`src/rtl/rate_scheduler.sv`:
```
`default_nettype none
// ============================================================================
// Module   : rate_scheduler
// Purpose  : Programmable period tick generator. A selected reload value is
//            latched on LOAD, a down-counter emits a one-cycle tick every
//            curRate+1 cycles, and a small wrapping counter tracks the ticks.
// Revision : 1.0 - initial release
// ============================================================================
module rate_scheduler #(
    parameter int RATE_WIDTH  = 20,
    parameter int COUNT_WIDTH = 4
) (
    input  logic                   clock,
    input  logic                   reset,
    input  logic                   enable,
    input  logic [1:0]             MuxSelect,
    input  logic [RATE_WIDTH-1:0]  rateFull,
    input  logic [RATE_WIDTH-1:0]  rateOne,
    input  logic [RATE_WIDTH-1:0]  rateHalf,
    input  logic [RATE_WIDTH-1:0]  rateQuarter,
    output logic                   tick,
    output logic [COUNT_WIDTH-1:0] count,
    output logic [RATE_WIDTH-1:0]  curRate,
    output logic                   busy
);

    typedef enum logic [1:0] {
        IDLE  = 2'd0,
        LOAD  = 2'd1,
        COUNT = 2'd2
    } state_t;

    state_t                  r_state;
    state_t                  w_stateNext;
    logic [RATE_WIDTH-1:0]   r_counter;
    logic [RATE_WIDTH-1:0]   r_curRate;
    logic [1:0]              r_selLatched;
    logic [COUNT_WIDTH-1:0]  r_count;
    logic                    r_tick;
    logic [RATE_WIDTH-1:0]   w_selRate;
    logic                    w_running;

    // Candidate reload value picked by the current rate select.
    always_comb begin
        w_selRate = rateFull;
        case (MuxSelect)
            2'b00:   w_selRate = rateFull;
            2'b01:   w_selRate = rateOne;
            2'b10:   w_selRate = rateHalf;
            default: w_selRate = rateQuarter;
        endcase
    end

    // Counting proceeds only when still enabled and the rate select is stable;
    // a select change takes priority and forces a reload without a tick.
    assign w_running = enable && (MuxSelect == r_selLatched);

    // State register.
    always_ff @(posedge clock) begin
        if (reset) begin
            r_state <= IDLE;
        end else begin
            r_state <= w_stateNext;
        end
    end

    // Next-state decode.
    always_comb begin
        w_stateNext = r_state;
        case (r_state)
            IDLE: begin
                if (enable) begin
                    w_stateNext = LOAD;
                end
            end
            LOAD: begin
                w_stateNext = COUNT;
            end
            COUNT: begin
                if (!enable) begin
                    w_stateNext = IDLE;
                end else if (MuxSelect != r_selLatched) begin
                    w_stateNext = LOAD;
                end
            end
            default: begin
                w_stateNext = IDLE;
            end
        endcase
    end

    // Datapath: reload on LOAD, count down in COUNT, tick and reload at zero.
    always_ff @(posedge clock) begin
        if (reset) begin
            r_counter    <= '0;
            r_curRate    <= '0;
            r_selLatched <= 2'b00;
            r_count      <= '0;
            r_tick       <= 1'b0;
        end else begin
            r_tick <= 1'b0;
            case (r_state)
                LOAD: begin
                    r_counter    <= w_selRate;
                    r_curRate    <= w_selRate;
                    r_selLatched <= MuxSelect;
                end
                COUNT: begin
                    if (w_running) begin
                        if (r_counter != '0) begin
                            r_counter <= r_counter - RATE_WIDTH'(1);
                        end else begin
                            r_counter <= r_curRate;
                            r_tick    <= 1'b1;
                            r_count   <= r_count + COUNT_WIDTH'(1);
                        end
                    end
                end
                default: begin
                end
            endcase
        end
    end

    assign tick    = r_tick;
    assign count   = r_count;
    assign curRate = r_curRate;
    assign busy    = (r_state != IDLE);

endmodule
`default_nettype wire

```
`config.mk`:
```
export PLATFORM = asap7
export DESIGN_NAME = rate_scheduler
export DESIGN_NICKNAME = d
export VERILOG_FILES = /design/src/rtl/rate_scheduler.sv
export SDC_FILE = /design/constraint.sdc
export NUM_CORES = 1
export LEC_CHECK = 0
export BUFFER_PORTS_ARGS = -buffer_cell BUFx2_ASAP7_75t_R
export CAP_MARGIN = 0
export CORE_ASPECT_RATIO = 0.8
export CORE_MARGIN = 1
export CORE_UTILIZATION = 40
export CORNER = TC
export DETAILED_ROUTE_END_ITERATION = 10
export HOLD_SLACK_MARGIN = 8.0
export PLACE_DENSITY = 0.66
export REMOVE_ABC_BUFFERS = 1
export SLEW_MARGIN = 30
export SYNTH_ARGS = -nofsm -noshare
export SYNTH_HDL_FRONTEND = slang
export SYNTH_SLANG_ARGS = --single-unit
```
`constraint.sdc`:
```
# times in ps, capacitances in fF
create_clock -name clock -period 295 [get_ports clock]
set_input_delay 14.75 -clock clock [delete_from_list [all_inputs] [get_ports clock]]
set_output_delay 14.75 -clock clock [all_outputs]
set_load 1 [all_outputs]
```
==> results of run 1 <==
metrics by stage:
step	instances	TNS [ps]	setup WS [ps]	total power (uW)	hold WS [ps]
floorplan	423	-487	-43.8	363	9.46
global placement	643	0	8.28	432	38.4
detailed placement	643	0	4.20	434	38.9
CTS	656	0	5.93	542	14.4
global route	656	0	2.18	558	15.3
finish	656	0	9.61	541	15.3
worst min-delay path: stages:
cell,delay (ps)
BUFx2_ASAP7_75t_R,15
INVx1_ASAP7_75t_R,6
OA211x2_ASAP7_75t_R,23
OA21x2_ASAP7_75t_R,22
AOI211x1_ASAP7_75t_R,11
layout by cell type, fill, tap and decap left out, types with 9 or more instances in the layout:
| master | n |
|---|---|
| BUFx2_ASAP7_75t_R | 115 |
| INVx1_ASAP7_75t_R | 74 |
| NAND2x1_ASAP7_75t_R | 59 |
| AO21x1_ASAP7_75t_R | 56 |
| OA211x2_ASAP7_75t_R | 56 |
| DFFHQNx1_ASAP7_75t_R | 49 |
| BUFx3_ASAP7_75t_R | 33 |
| NOR2x1_ASAP7_75t_R | 21 |
| AND3x1_ASAP7_75t_R | 13 |
| AND2x2_ASAP7_75t_R | 10 |
| OAI21x1_ASAP7_75t_R | 9 |
final timing paths:
kind                     start             to  slack, ps  cells after the start
setup / recovery  r_counter[4]  r_counter[14]         10                      7
hold / removal      rateOne[7]     curRate[7]         15                      5
setup reg to reg  r_counter[4]  r_counter[14]         10                      7
hold reg to reg     curRate[7]     curRate[7]         66                      1
per-layer routing:
layer / up-vias / GRT usage [%] / part of all wire, % / wire length [um]
M7: - / 0 / 0 / 0
M5: 0 / 2.00 / 3.8 / 45
M3: 263 / 16.1 / 45 / 534
M1: 1790 / - / - / -
M4: 54 / 3.80 / 12 / 142
M6: 0 / 0 / 0 / 0
M2: 2248 / 18.5 / 39 / 471
state kept, by name (all words and copies together) (netlist names):
name	flops
tick	1
count	4
r_counter	20
r_state	2
curRate	20
r_selLatched	2
cell families (layout without fill, tap and decap cells):
logic type,after synthesis,count (layout),synth area share (%)
simple gates,134,134,24.4
compound gates,152,152,32.5
buf+inv,106,233,11.3
xor+xnor,14,14,4.39
flops,49,49,27.4
power groups by stage:
stage	registers, uW	clock network (uW)	logic [uW]
2_1_floorplan	234	0	129
3_3_place_gp	230	0	202
3_5_place_dp	230	0	204
4_1_cts	222	114	206
5_1_grt	223	120	216
6_report	222	114	205
cell type report:
class	count	area [sq um]
clock inverter	1	0.117
fill	665	62.5
tap	74	2.16
inverter	74	3.24
clock buffer	7	0.744
multi-input combinational	300	32.0
sequential	49	14.3
timing repair buffer	151	11.7
timing repair:
action | in CTS | in global routing
endpoints found under the hold margin | 10 | 0
resized for setup | 0 | 2
hold buffers | 5 | 0
setup endpoints to repair | 0 | 5
==> out/results.md, run 1 <==
| Item | Reported | Unit |
| --- | --- | --- |
| Number of hold-slack violations in the final timing report | 0 | - |
| Final setup violating endpoints | 0 | - |
| DRC violation count after routing | 0 | - |
| Number of buffers added by the clock tree synthesis step | 5 | - |
| Fin crit period | 285 | ps |
| Total inserted antenna cells | 0 | - |
| Netlist area before placement | 52.2 | sq um |
| Count of mapped cells out of synthesis | 455 | - |
| Part of the power in combinational logic | 38.0 | % |
| Root Driver | BUFx4_ASAP7_75t_R | - |
| Net load switching power | 172 | uW |
| Global-route wire length before repair | 1.93 | mm |
| Routed len/inst | 1.82 | um |
| Pwr per Cell Area | 8420 | nW/um^2 |
| Input/output buffers | 110 | - |
| Number of I/O pins | 111 | - |
| Share of the yosys chip area belonging to registers | 27.4 | % |
| Flop pwr share | 41.0 | % |
| Post-Syn Area per Cell | 0.115 | sq um |
| Peak supply drop | 0.00269 | V |
| Unrepaired setup endpoints after global routing | false | - |
| Sequence of cells on the critical path | AND5x2, AND4x2, AND3x4, BUFx6f, AO221x2, OA211x2, AOI211x1 | - |
| Count of nets left with antenna violations after detail routing | 0 | - |
| Sum of buffers and inverters on the critical path | 1 | - |
| Aggregate routed wire length | 1.19 | mm |
| Switching share of total power | 31.8 | % |
| Initial DRC count | 56 | - |
| Most frequent cells after synthesis | INVx1_ASAP7_75t_R (74), NAND2x1_ASAP7_75t_R (59), AO21x1_ASAP7_75t_R (56), OA211x2_ASAP7_75t_R (56), DFFHQNx1_ASAP7_75t_R (49) | - |
| Startpoint type of the worst setup path | flop | - |
| Upper clock frequency limit | 3500 | MHz |
| Crit Path Class | reg -> reg | - |
| Effective utilization at floorplan | 41.1 | % |
| Result of the run | finished, final reports clean | - |
| Netlist cell types | 38 | - |
| Signal arrival time at the worst endpoint | 340 | ps |
| Slowest cell delay on critical path | 61 | ps |
| Final instance area | 64.2 | sq um |
| Max stage delay cell, worst path | DFFHQNx1_ASAP7_75t_R | - |
| Most common cell in the netlist | INVx1_ASAP7_75t_R | - |
| Placement row count | 37 | - |
| DR vias | 4355 | - |
| Proportion of power drawn by the clock network | 21.0 | % |
| Family with the most delay on the worst path | simple AND/OR/NAND/NOR gates | - |
| Setup skew after layout | 4.27 | ps |
| Main synth FF type | DFFHQNx1_ASAP7_75t_R | - |
| Actual slew at the worst max-slew pin | 128 | ps |
| Number of global-route vias before repair | 4325 | - |
| Max Slew Vio Count | 0 | - |
| Type of the tightest min-delay check | in -> reg | - |
| Required time reported for the critical path endpoint | 349 | ps |
| Internal Dissipation | 369 | uW |
| Cell types with the largest area share after synthesis | DFFHQNx1_ASAP7_75t_R (27%), OA211x2_ASAP7_75t_R (13%), NAND2x1_ASAP7_75t_R (9.9%) | - |
| Category of the worst setup path capture point | flop | - |
| Htree depth | 2 | - |
| Total global routing overflow | 0 | - |
| Number of clock sinks seen by CTS | 49 | - |
| Die Outline Area | 180 | sq um |
| Critical path peak fanout | 8 | - |
| Clock-pin slew on the worst setup and hold paths | 29 | ps |
| Share of the clock period used by the worst path after layout | 96.7 | % |
| Die height | 12.2 | um |
| Final #Nets | 666 | - |
| Share of synthesized flip-flops with an asynchronous set or reset | 0 | % |
| Yosys reg bits | 49 | - |
| Final weighted congestion in routability-driven placement | 0.551 | - |
| DP Wirelength | 923 | um |
| Cell area reported after detailed placement | 63.0 | sq um |
| Core area | 127 | sq um |
| Clock tree from TritonCTS | done | - |
| Share of the synthesized area in the top cell type | 27.4 | % |
| Detail-routed via count per cell | 6.64 | - |
| All-Layer GR Usage | 8.26 | % |
| Post-CTS setup buffer count | 0 | - |
| Worst-case clock buffer depth | 2 | - |
| Fraction of final layout cells sized beyond drive strength 1 | 45.7 | % |
| Number of synthesis warnings | 1 | - |
| Cell taking the most area after synthesis | DFFHQNx1_ASAP7_75t_R | - |
| Slew Limit Headroom | 60.1 | % |
| Relative area change from synthesis to final layout | 23.2 | % |
| Horiz. Die Dim | 14.8 | um |
| Core occupancy in the finished layout | 50.7 | % |
| Largest net degree at the start of global routing | 46 | - |
| Length of the first detailed-routing pass in iterations | 3 | - |
| Maxcap violations | 0 | - |
| Static Leak | 0.0563 | uW |
| Later-pin clock latency in the skew report | 60 | ps |
Power figures use the tool's default switching activity.
==> inputs of run 2 (changes only) <==
- CELL_PAD_IN_SITES_DETAIL_PLACEMENT: unset -> 1
- CELL_PAD_IN_SITES_GLOBAL_PLACEMENT: unset -> 2
- CORE_UTILIZATION: 40 -> 29
- PLACE_DENSITY: 0.66 -> 0.76
==> run 2 against run 1 <==
  * Cell count is 2.9% higher
  * Global-route usage is 1.1 points lower
  * Utilization is 14 points lower
  * Largest power group unchanged
==> out/results.md, run 2 (synthesized netlist as in run 1, its figures left out) <==
| Item | Reported | Unit | Delta |
| --- | --- | --- | --- |
| Result of the run | finished, final reports clean | - |  |
| Required time reported for the critical path endpoint | 349 | ps | about the same |
| Actual slew at the worst max-slew pin | 116 | ps | -12.1 ps |
| Effective utilization at floorplan | 29.3 | % | -12 points |
| TNS Setup | 0 | ps | unchanged |
| Sum of buffers and inverters on the critical path | 1 | - | unchanged |
| Peak supply drop | 0.00214 | V | -21% |
| DR vias | 4387 | - | +0.73% |
| Length of the first detailed-routing pass in iterations | 4 | - | +1 |
| Filler instances | 1136 | - | +71% |
| Slack of the worst reg-to-reg path | 2 | ps | -8 ps |
| Final #Nets | 671 | - | +0.75% |
| Htree depth | 2 | - | unchanged |
| Fin crit period | 293 | ps | +7.70 ps |
| Setup skew after layout | 4.26 | ps | -0.0133 ps |
| Fraction of final layout cells sized beyond drive strength 1 | 46.2 | % | +0.46 points |
| Die height | 14.0 | um | +15% |
| Total inserted antenna cells | 0 | - | unchanged |
| Most common library cell in the layout ignoring fill and taps | BUFx2_ASAP7_75t_R | - |  |
| Horiz. Die Dim | 17.0 | um | +15% |
| Final weighted congestion in routability-driven placement | 0.572 | - | +3.9% |
| Largest net degree at the start of global routing | 61 | - | +33% |
| Endpoint of the worst register-to-register path | r_counter[14] | - |  |
| DP Wirelength | 1.10 | mm | +19% |
| Share of the clock period used by the worst path after layout | 99.4 | % | +2.6 points |
| Root Driver | BUFx4_ASAP7_75t_R | - |  |
| Critical path peak fanout | 6 | - | -2 |
| Crit Path Class | reg -> reg | - |  |
| Number of global-route vias before repair | 4454 | - | +3.0% |
| Number of I/O pins | 111 | - | unchanged |
| Clock tree from TritonCTS | done | - |  |
| Pwr per Cell Area | 8510 | nW/um^2 | +1.1% |
| Routed len/inst | 2.05 | um | +13% |
| Cell area reported after detailed placement | 63.6 | sq um | +0.93% |
| Critical register-to-register path startpoint | r_counter[0] | - |  |
| Input/output buffers | 110 | - | unchanged |
| Aggregate routed wire length | 1.39 | mm | +16% |
| Slowest cell delay on critical path | 62 | ps | about the same |
| Number of hold-slack violations in the final timing report | 0 | - | unchanged |
| Startpoint type of the worst setup path | flop | - |  |
| Signal arrival time at the worst endpoint | 347 | ps | +7 ps |
| Top library cells by usage in the layout, fill and taps aside | BUFx2_ASAP7_75t_R (115), INVx1_ASAP7_75t_R (74), NAND2x1_ASAP7_75t_R (59), AO21x1_ASAP7_75t_R (56), OA211x2_ASAP7_75t_R (56) | - |  |
| Unrepaired setup endpoints after global routing | true | - |  |
| Count of nets left with antenna violations after detail routing | 0 | - | unchanged |
| Die Outline Area | 238 | sq um | +32% |
| Number of clock sinks seen by CTS | 49 | - | unchanged |
| Later-pin clock latency in the skew report | 60 | ps | about the same |
| DRC violation count after routing | 0 | - | unchanged |
| Clock-pin slew on the worst setup and hold paths | 29 | ps | about the same |
| Sequence of cells on the critical path | AND5x2, AND4x2, AND3x4, BUFx6f, AO221x2, OA211x2, AOI211x1 | - |  |
| Slew Limit Headroom | 63.9 | % | +3.8 points |
| Upper clock frequency limit | 3410 | MHz | -2.6% |
| Initial DRC count | 80 | - | +43% |
| Placement row count | 44 | - | +19% |
| Detail-routed via count per cell | 6.50 | - | -2.1% |
| Area of all sequential standard cells | 14.3 | sq um | unchanged |
| Hold path endpoint | curRate[7] | - |  |
| Core area | 178 | sq um | +40% |
| Final setup violating endpoints | 0 | - | unchanged |
| Final total power | 555 | uW | +2.6% |
| Number of buffers added by the clock tree synthesis step | 5 | - | unchanged |
| Global-route wire length before repair | 2.17 | mm | +12% |
| Combined area of the multi-input logic cells | 32.0 | sq um | unchanged |
| Type of the tightest min-delay check | in -> reg | - |  |
| Relative area change from synthesis to final layout | 25.0 | % |  |
| Worst-case clock buffer depth | 2 | - | unchanged |
| Depth of the most critical reg-to-reg path | 7 | - | unchanged |
| Family with the most delay on the worst path | simple AND/OR/NAND/NOR gates | - |  |
| Category of the worst setup path capture point | flop | - |  |
| All-Layer GR Usage | 7.13 | % | -1.1 points |
| Hold Path Origin | rateQuarter[7] | - |  |
| Final instance area | 65.2 | sq um | +1.5% |
| Max stage delay cell, worst path | DFFHQNx1_ASAP7_75t_R | - |  |
| Total global routing overflow | 0 | - | unchanged |
| Static Leak | 0.0571 | uW | +1.5% |
| Worst Hold Path Cells | 5 | - | unchanged |
| Max Slew Vio Count | 0 | - | unchanged |
| Maxcap violations | 0 | - | unchanged |
-- run 2: timing repair --
| action | in CTS | in global routing |
|---|---|---|
| hold buffers | 4 | 0 |
| hold endpoints to repair | 9 | 0 |
| resized for setup | 2 | 0 |
| pin swaps | 0 | 4 |
| endpoints found under the setup margin | 3 | 3 |
| setup buffers | 0 | 3 |
| gates cloned | 0 | 1 |
-- run 2: worst max-delay path by stage --
| stage | startpoint | to | slack (ps) | cells after the start |
|---|---|---|---|---|
| floorplan | r_state[0] | r_counter[15] | -44 | 5 |
| global placement | r_counter[3] | r_counter[19] | 4 | 7 |
| detailed placement | r_counter[3] | r_counter[19] | 0.5 | 7 |
| CTS | r_counter[3] | r_counter[14] | 1 | 7 |
| global route | r_counter[0] | r_counter[14] | -2 | 7 |
| finish | r_counter[0] | r_counter[14] | 2 | 7 |
-- run 2: worst min-delay path: stages --
cell and delay (ps):
BUFx2_ASAP7_75t_R 15, NAND2x1_ASAP7_75t_R 8, OA211x2_ASAP7_75t_R 21, OA21x2_ASAP7_75t_R 22, AOI211x1_ASAP7_75t_R 10
-- run 2: layout make-up --
type / count / area share [%]
repair buffers: 156 / 18.6
inverters: 74 / 4.97
well taps: 88 / 3.94
flip-flops and latches: 49 / 21.9
multi-input cells: 300 / 49.1
clock buffers: 8 / 1.45
-- run 2: metal layers --
layer,global-route usage [%],vias up,wire (um)
M7,0,-,0
M2,16.7,2298,604
M6,0,0,0
M1,-,1800,-
M5,1.79,0,51
M3,13.3,229,597
M4,3.01,60,133
-- run 2: per-stage QoR --
step | hold WS [ps] | util [%] | setup WS, ps | std cells
2_1_floorplan | 9.46 | - | -43.8 | 423
3_3_place_gp | 37.0 | 35.8 | 3.60 | 659
3_5_place_dp | 37.4 | 35.8 | 0.535 | 659
4_1_cts | 14.8 | 36.5 | 1.29 | 671
5_1_grt | 15.2 | 36.7 | -2.14 | 675
6_report | 15.3 | 36.7 | 1.91 | 675
-- run 2: power by group --
group	leakage, uW	total [uW]	switching (uW)	internal [uW]
Sequential	0.0110	222	9.02	213
Clock	0.00118	123	65.7	57.4
Combinational	0.0450	210	98.1	112
